==> src/rtl/bomb_controller_pkg.sv <==
// Shared game definitions: FSM encodings, play-field clamp limits and a clamp helper.
// Pure declarations; no timing, no flow control.
package game_defs;

   typedef enum logic [1:0] {
      IDLE     = 2'b00,
      ARMED    = 2'b01,
      BLAST    = 2'b10,
      COOLDOWN = 2'b11
   } state_t;

   localparam int X_MIN = 26;
   localparam int X_MAX = 614;
   localparam int Y_MIN = 27;
   localparam int Y_MAX = 453;

   // Phase counters are sized generously; tick counts are small game constants.
   localparam int CNT_W = 16;

   function automatic int clamp(input int v, input int lo, input int hi);
      if (v < lo) return lo;
      if (v > hi) return hi;
      return v;
   endfunction

endpackage

==> src/rtl/bomb_controller_tick_countdown.sv <==
// Loadable down-counter stepped by the game tick; zero is a same-cycle pulse on the 1->0 tick.
// Load wins over a coincident tick; no backpressure.
module tick_countdown #(
   parameter int W = 16
) (
   input  logic         clk,
   input  logic         reset,
   input  logic         load,
   input  logic [W-1:0] load_val,
   input  logic         en,
   output logic         zero
);

   logic [W-1:0] count;

   // Combinational so the FSM can react on the decisive tick and register its outputs 1 clk later.
   assign zero = en && !load && (count == W'(1));

   always_ff @(posedge clk or posedge reset) begin
      if (reset) begin
         count <= '0;
      end else if (load) begin
         count <= load_val;
      end else if (en && (count != '0)) begin
         count <= count - W'(1);
      end
   end

endmodule

==> src/rtl/bomb_controller.sv <==
// Single-bomb lifecycle (drop, fuse, blast, cooldown) feeding the renderer's circle test.
// Outputs registered, 1 clk after the decisive tick or drop edge; drop edges outside IDLE are dropped.
module bomb_controller
   import game_defs::*;
#(
   parameter int POS_W       = 10,
   parameter int FUSE_TICKS  = 96,
   parameter int BLAST_TICKS = 32,
   parameter int COOL_TICKS  = 16,
   parameter int RAD_INIT    = 15,
   parameter int RAD_STEP    = 3,
   parameter int RAD_MAX     = 60
) (
   input  logic             clk,
   input  logic             reset,
   input  logic             tick,
   input  logic             drop_req,
   input  logic [POS_W-1:0] player_x,
   input  logic [POS_W-1:0] player_y,
   output logic [POS_W-1:0] bomb_x,
   output logic [POS_W-1:0] bomb_y,
   output logic [POS_W-1:0] bomb_rad,
   output logic             bomb_visible,
   output logic             blast_active,
   output logic             exploded,
   output logic             busy,
   output logic [1:0]       state_o
);

   state_t           state;
   logic             drop_prev;
   logic             drop_rise;
   logic             load_fuse, load_blast, load_cool;
   logic             fuse_zero, blast_zero, cool_zero;
   logic [POS_W:0]   rad_sum;
   logic [POS_W-1:0] rad_next;

   assign drop_rise  = drop_req && !drop_prev;
   assign load_fuse  = (state == IDLE)  && drop_rise;
   assign load_blast = (state == ARMED) && fuse_zero;
   assign load_cool  = (state == BLAST) && blast_zero;
   assign state_o    = state;

   // One extra bit so the saturation compare sees the true sum instead of a wrapped one.
   assign rad_sum  = {1'b0, bomb_rad} + (POS_W+1)'(RAD_STEP);
   assign rad_next = (rad_sum > (POS_W+1)'(RAD_MAX)) ? POS_W'(RAD_MAX) : rad_sum[POS_W-1:0];

   tick_countdown #(.W(CNT_W)) u_fuse (
      .clk(clk), .reset(reset), .load(load_fuse), .load_val(CNT_W'(FUSE_TICKS)),
      .en(tick && (state == ARMED)), .zero(fuse_zero)
   );

   tick_countdown #(.W(CNT_W)) u_blast (
      .clk(clk), .reset(reset), .load(load_blast), .load_val(CNT_W'(BLAST_TICKS)),
      .en(tick && (state == BLAST)), .zero(blast_zero)
   );

   tick_countdown #(.W(CNT_W)) u_cool (
      .clk(clk), .reset(reset), .load(load_cool), .load_val(CNT_W'(COOL_TICKS)),
      .en(tick && (state == COOLDOWN)), .zero(cool_zero)
   );

   always_ff @(posedge clk or posedge reset) begin
      if (reset) begin
         state        <= IDLE;
         drop_prev    <= 1'b0;
         bomb_x       <= '0;
         bomb_y       <= '0;
         bomb_rad     <= '0;
         bomb_visible <= 1'b0;
         blast_active <= 1'b0;
         exploded     <= 1'b0;
         busy         <= 1'b0;
      end else begin
         drop_prev <= drop_req;
         exploded  <= 1'b0;
         case (state)
            IDLE: begin
               if (drop_rise) begin
                  state        <= ARMED;
                  bomb_x       <= POS_W'(clamp(int'(player_x), X_MIN, X_MAX));
                  bomb_y       <= POS_W'(clamp(int'(player_y), Y_MIN, Y_MAX));
                  bomb_rad     <= POS_W'(RAD_INIT);
                  bomb_visible <= 1'b1;
                  busy         <= 1'b1;
               end
            end
            ARMED: begin
               if (fuse_zero) begin
                  state        <= BLAST;
                  exploded     <= 1'b1;
                  blast_active <= 1'b1;
                  bomb_rad     <= POS_W'(RAD_INIT);
               end
            end
            BLAST: begin
               if (blast_zero) begin
                  state        <= COOLDOWN;
                  bomb_rad     <= '0;
                  bomb_visible <= 1'b0;
                  blast_active <= 1'b0;
               end else if (tick) begin
                  bomb_rad <= rad_next;
               end
            end
            COOLDOWN: begin
               if (cool_zero) begin
                  state <= IDLE;
                  busy  <= 1'b0;
               end
            end
            default: state <= IDLE;
         endcase
      end
   end

endmodule

==> config.mk <==
export PLATFORM = ihp-sg13g2
export DESIGN_NAME = bomb_controller
export DESIGN_NICKNAME = d
export VERILOG_FILES = /design/src/rtl/bomb_controller_pkg.sv /design/src/rtl/bomb_controller_tick_countdown.sv /design/src/rtl/bomb_controller.sv
export SDC_FILE = /design/constraint.sdc
export NUM_CORES = 1
export LEC_CHECK = 0
export BUFFER_PORTS_ARGS = -buffer_cell sg13g2_buf_2
export CAP_MARGIN = 20
export CELL_PAD_IN_SITES_DETAIL_PLACEMENT = 1
export CELL_PAD_IN_SITES_GLOBAL_PLACEMENT = 1
export CORE_MARGIN = 22
export CORE_UTILIZATION = 45
export CTS_BUF_LIST = sg13g2_buf_4
export DETAILED_ROUTE_END_ITERATION = 8
export MAX_ROUTING_LAYER = Metal4
export PLACE_DENSITY = 0.89
export SETUP_SLACK_MARGIN = 0.1
export SLEW_MARGIN = 40
export SYNTH_ARGS = -nofsm -noshare
export SYNTH_HDL_FRONTEND = slang
export SYNTH_SLANG_ARGS = --single-unit
==> constraint.sdc <==
create_clock -name clk -period 3.85 [get_ports clk]
set_clock_uncertainty 0.05 [all_clocks]
set_input_delay 0.1925 -clock clk [delete_from_list [all_inputs] [get_ports clk]]
set_output_delay 0.1925 -clock clk [all_outputs]
set_load 0.05 [all_outputs]
==> flow_summary.yaml, run 1 <==
outcome:
  outcome: "finished, violations left"
  violations: "max-fanout violations"
clocking:
  root_buffer: "buf_4"
  postCtsSetupBuffers: 0
  path_clk_slew_ns: 0.04
  cts_max_level: 4
  cts_tree: "built"
  clkLatencyLatePin_ns: 0.28
  cts_sinks: 80
  cts_buffers: 17
  clk_path_buf_depth: 2
pwr:
  clockPowerShare_pct: 13.0
  p_int_w: 0.00186
  switching_share_pct: 29.5
  combPwrFrac_pct: 26.8
  p_seq_share_pct: 60.3
  vdd_drop_max_v: 0.00274
  power.density_nw_per_um2: 318
  power_switching_w: 0.000777
  p_leak_nw: 516
sta:
  timing.setup.tns_ns: 0
  whs_ns: 0.0417
  setup_viol: 0
  drv_slew: 0
  hold_viol_final: 0
  max_freq_ghz: 0.576
  rsz0062_at_grt: "false"
  min_period_ns: 1.74
  tightest_slew_ns: 0.475
  finalCritPeriodShare_pct: 45.1
  slew_headroom_pct: 81.1
  drv_fanout: 1
grt:
  grt_pass1_wl_um: 24800
  grt_usage_pct: 9.65
  antenna_found_initial: 0
  grt_max_degree: 17
  grt_pass1_vias: 3810
  overflow: 0
die:
  die_w_um: 175
  dieHeight_um: 175
  start_util_pct: 45.8
  num_io_pins: 60
  design.die.area_um2: 30500
  rows: 34
  core_area_um2: 16800
  taps: 0
worst_setup_path:
  r2r_end: "u_cool.count[0]"
  worstPathRequired_ns: 3.97
  reg2reg_from: "state_o[1]"
  crit_path_max_fanout: 8
  reg2reg_depth: 7
  r2r_slack_ns: 2.11
  cp_data_arrival_time_ns: 1.85
  cp-end-kind: "flop"
  crit_type: "reg2reg"
  cp-start-kind: "flop"
synth:
  synth_warnings: 1
  post-synth-top-count-cell: "dfrbpq_1"
  ys.flop_type: "dfrbpq_1"
  synth.distinct_cells: 38
  avgSynthCellArea_um2: 16.3
  synthTopCellsByCount: "dfrbpq_1 (80), a21oi_1 (39), o21ai_1 (39)"
  yosysTopAreaCellShare_pct: 51.0
  syn_area_um2: 7690
  yosys-top-cells-area: "dfrbpq_1 (51%), a21oi_1 (4.6%), o21ai_1 (4.6%)"
  post-synth-top-area-cell: "dfrbpq_1"
  synthCells: 473
  yosys_register_bits: 80
  seq_area_frac_synth_pct: 51.0
routing:
  antenna_left: 0
  first_pass_iters: 4
  drt_iter0_drc: 162
  wl_metal3_um: 6220
  routedWlPerCell_um: 28.0
  vias: 3571
  routed_wl_um: 15200
  wl_metal4_um: 215
  via_per_inst: 6.60
  wl_metal2_um: 8730
  remaining_drc_errors: 0
cells_and_area:
  antennaDiodeCount: 0
  drive_gt1_share_pct: 16.3
  syn_to_final_growth_pct: 7.69
  nFillCells: 1157
  final_nets: 567
min_path:
  hold_end: "bomb_x[1]"
  hp-class: "in2reg"
  hold_depth: 3
  worstHoldStart: "player_x[1]"
placed_design:
  place_congestion: 0.633
  dp_hpwl_um: 11700
  portBuffers: 54
run:
  maxCapViolCount: 0
## what timing repair did
item / CTS / global route
hold buffers: 1 / 0
endpoints found under the hold margin: 1 / 0
resized for setup: 0 / 0
## flip-flops by register name, summed over array words and instances (netlist names)
| signal | cells |
|---|---|
| blast_active | 1 |
| bomb_rad | 6 |
| bomb_visible | 1 |
| bomb_x | 10 |
| bomb_y | 9 |
| busy | 1 |
| drop_prev | 1 |
| exploded | 1 |
| state_o | 2 |
| u_blast.count | 16 |
| u_cool.count | 16 |
| u_fuse.count | 16 |
## placed cells by master (no fill, tap or decap), types with 11 or more instances in the layout
cell type | netlist | layout
dfrbpq_1 | 80 | 80
buf_2 | 6 | 54
a21oi_1 | 39 | 39
o21ai_1 | 39 | 39
inv_1 | 36 | 36
nor2_1 | 34 | 34
nand2_1 | 34 | 34
buf_1 | 16 | 27
nand3_1 | 26 | 26
nor3_1 | 20 | 20
buf_4 | 10 | 17
and2_1 | 13 | 13
a21o_1 | 11 | 11
a22oi_1 | 11 | 11
## kinds of logic after synthesis
| logic type | count (synthesis) | share of synthesized area, % |
|---|---|---|
| DFF | 80 | 51.0 |
| muxes | 4 | 0.944 |
| and+or+nand+nor | 197 | 24.1 |
| buffers and inverters | 72 | 7.72 |
| other | 1 | 0.0944 |
| AOI/OAI and AO/OA | 105 | 13.5 |
| xor gates and xnor gates | 14 | 2.64 |
## final cells by class
class                           count  area, um2  area share (%)
Sequential cell                    80       3920            47.3
Timing Repair Buffer               82        702            8.48
Tie cell                            5       36.3           0.438
Inverter                           37        207            2.50
Multi-Input combinational cell    320       3170            38.3
Clock buffer                       17        247            2.98
## how the worst max path moves through the flow
stage	start	to	slack, ns
after floorplan	reset	blast_active	2.01
after global placement	state_o[1]	u_cool.count[0]	2.30
after detailed placement	state_o[1]	u_cool.count[0]	2.17
after CTS	state_o[1]	u_cool.count[0]	2.13
after global routing	state_o[1]	u_cool.count[0]	2.00
final	state_o[1]	u_cool.count[0]	2.11
## worst max-delay path, cell delays in order, from the launching register on
cell and delay (ns):
dfrbpq_1 0.25, buf_1 0.17, nand3b_1 0.25, nor2b_1 0.17, and4_1 0.23, buf_1 0.21, buf_1 0.19, o21ai_1 0.09
## power by group through the flow
stage                     Combinational (W)  Sequential, W  Clock [W]
after CTS                          0.000708        0.00159   0.000349
after global placement             0.000672        0.00159          0
after detailed placement           0.000697        0.00160          0
after floorplan                    0.000485        0.00165          0
final                              0.000706        0.00159   0.000342
after global routing               0.000776        0.00161   0.000381
## per-layer routing
metal / vias up / GRT usage (%) / part of all wire (%)
Metal1: 1820 / - / -
Metal3: 44 / 10.0 / 41
Metal2: 1707 / 18.8 / 58
Metal5: - / - / 0
Metal4: 0 / 0.0149 / 1.4
## per-stage QoR
step	power, W	instances	util [%]	cell area, um2	worst slack [ns]
finish	0.00264	541	49.4	8280	2.11
global route	0.00277	541	49.4	8280	2.00
CTS	0.00265	541	49.4	8280	2.13
detailed placement	0.00230	523	47.8	8020	2.17
global placement	0.00226	523	47.8	8020	2.30
floorplan	0.00213	477	-	7720	2.01
Power figures use the tool's default switching activity.
==> run 2: changes to the inputs <==
- clock period: 3.85 -> 1.7 ns (I/O delays scaled with it)
==> run 2 against run 1 <==
The flow still finishes with violations (max-fanout violations). Non-clock buffer count grew 38. Global-route usage is 1.1 points higher. Cell count is 7.0% higher. Die area is the same. Worst setup slack got worse by 1.9 ns. Critical path depth fell by 2. Via count increased by 6.0%. Fmax grew 20%. Sequential cell count unchanged. Sequential share of layout area shrank 2.8 points. Register-to-register slack worse by 1.9 ns. Largest cell class unchanged.
==> flow_summary.yaml, run 2 (same netlist as run 1, synthesis figures left out) <==
outcome:
  outcome: "finished, violations left"
  violations: "max-fanout violations"
cells_and_area:
  final_util_pct: 52.4
  multiInputGateArea_um2: 3170
  finalNonFillerCells: 579
  nFillCells: 1136
  drive_gt1_share_pct: 16.8
  register_area_um2: 3920
  final_nets: 605
  largestRegisters: "u_blast.count: 16 flops, u_cool.count: 16 flops, u_fuse.count: 16 flops"
  final_common_cell: "dfrbpq_1"
  mostFrequentLayoutCells: "dfrbpq_1 (80), buf_2 (58), a21oi_1 (39), o21ai_1 (39)"
  syn_to_final_growth_pct: 14.4
  antennaDiodeCount: 0
min_path:
  hold_end: "bomb_x[2]"
  worstHoldStart: "player_x[2]"
  hp-class: "in2reg"
  hold_depth: 3
grt:
  grt_pass1_vias: 3868
  grt_max_degree: 17
  grt_pass1_wl_um: 27200
  antenna_found_initial: 0
  overflow: 0
  grt_usage_pct: 10.8
run:
  maxCapViolCount: 0
clocking:
  cts_max_level: 4
  path_clk_slew_ns: 0.04
  clk_path_buf_depth: 2
  cts_tree: "built"
  clkLatencyLatePin_ns: 0.29
  cts_buffers: 17
  cts_sinks: 80
  root_buffer: "buf_4"
routing:
  routed_wl_um: 17000
  routedWlPerCell_um: 29.3
  remaining_drc_errors: 0
  antenna_left: 0
  first_pass_iters: 4
  wl_metal4_um: 626
  drt_iter0_drc: 239
  vias: 3786
  wl_metal3_um: 6810
  wl_metal2_um: 9540
  via_per_inst: 6.54
die:
  taps: 0
  start_util_pct: 45.8
  design.die.area_um2: 30500
  rows: 34
  die_w_um: 175
  core_area_um2: 16800
  dieHeight_um: 175
  num_io_pins: 60
placed_design:
  place_congestion: 0.636
  portBuffers: 54
  dp_cells: 530
  dp_hpwl_um: 11900
sta:
  whs_ns: 0.0481
  slew_headroom_pct: 87.2
  setup_viol: 0
  min_period_ns: 1.45
  timing.setup.tns_ns: 0
  tightest_slew_ns: 0.320
  rsz0062_at_grt: "false"
  hold_viol_final: 0
  drv_slew: 0
  drv_fanout: 1
  finalCritPeriodShare_pct: 85.1
  max_freq_ghz: 0.691
worst_setup_path:
  crit_type: "reg2reg"
  cp_data_arrival_time_ns: 1.56
  reg2reg_depth: 5
  cp-start-kind: "flop"
  worstPathRequired_ns: 1.82
  crit_path_max_fanout: 6
  r2r_slack_ns: 0.25
  cp-end-kind: "flop"
  r2r_end: "u_fuse.count[11]"
  reg2reg_from: "u_fuse.count[2]"
pwr:
  power.density_nw_per_um2: 687
  p_leak_nw: 487
  vdd_drop_max_v: 0.00544
  p_total_w: 0.00605
==> run 2: worst max-delay path, stage by stage (launching register included) <==
cell and delay [ns]:
dfrbpq_1 0.22, or4_1 0.30, nor4_2 0.29, nand3b_1 0.23, nor3_2 0.13, a21o_1 0.10
==> run 2: worst max-delay path by stage <==
stage / start / to / slack, ns / cells after the start
after floorplan: state_o[1] / u_cool.count[14] / 0.30 / 6
after global placement: state_o[1] / u_cool.count[11] / 0.26 / 5
after detailed placement: state_o[1] / u_cool.count[3] / 0.18 / 7
final: u_fuse.count[2] / u_fuse.count[11] / 0.25 / 5
after CTS: state_o[1] / u_cool.count[14] / 0.16 / 6
after global routing: state_o[0] / u_fuse.count[11] / 0.10 / 6
==> run 2: timing repair <==
action / in CTS / in global routing
hold buffers: 24 / 0
gates resized for setup: 0 / 1
endpoints found under the setup margin: 0 / 15
setup buffers: 0 / 8
endpoints found under the hold margin: 21 / 0
==> run 2: through the flow <==
step	area (um2)	setup slack, ns
finish	8800	0.253
detailed placement	8080	0.181
global route	8800	0.102
floorplan	7720	0.299
global placement	8080	0.261
CTS	8720	0.161
==> run 2: area by class of cell <==
type | count | share of cell area, %
Timing Repair Buffer | 120 | 13.8
Multi-Input combinational cell | 320 | 36.0
Clock buffer | 17 | 2.81
Sequential cell | 80 | 44.6
Inverter | 37 | 2.37
Tie cell | 5 | 0.413
==> run 2: metal layers <==
layer   global-route usage, %  up-vias  part of all wire, %
Metal3                   10.8       97                   40
Metal1                      -     1899                    -
Metal4                      0        0                  3.7
Metal5                      -        -                    0
Metal2                   21.5     1790                   56
==> run 2: power by group <==
group          total, W  switching, W  internal [W]
Clock          0.000785      0.000421      0.000364
Combinational   0.00167       0.00101      0.000659
Sequential      0.00359      0.000354       0.00324
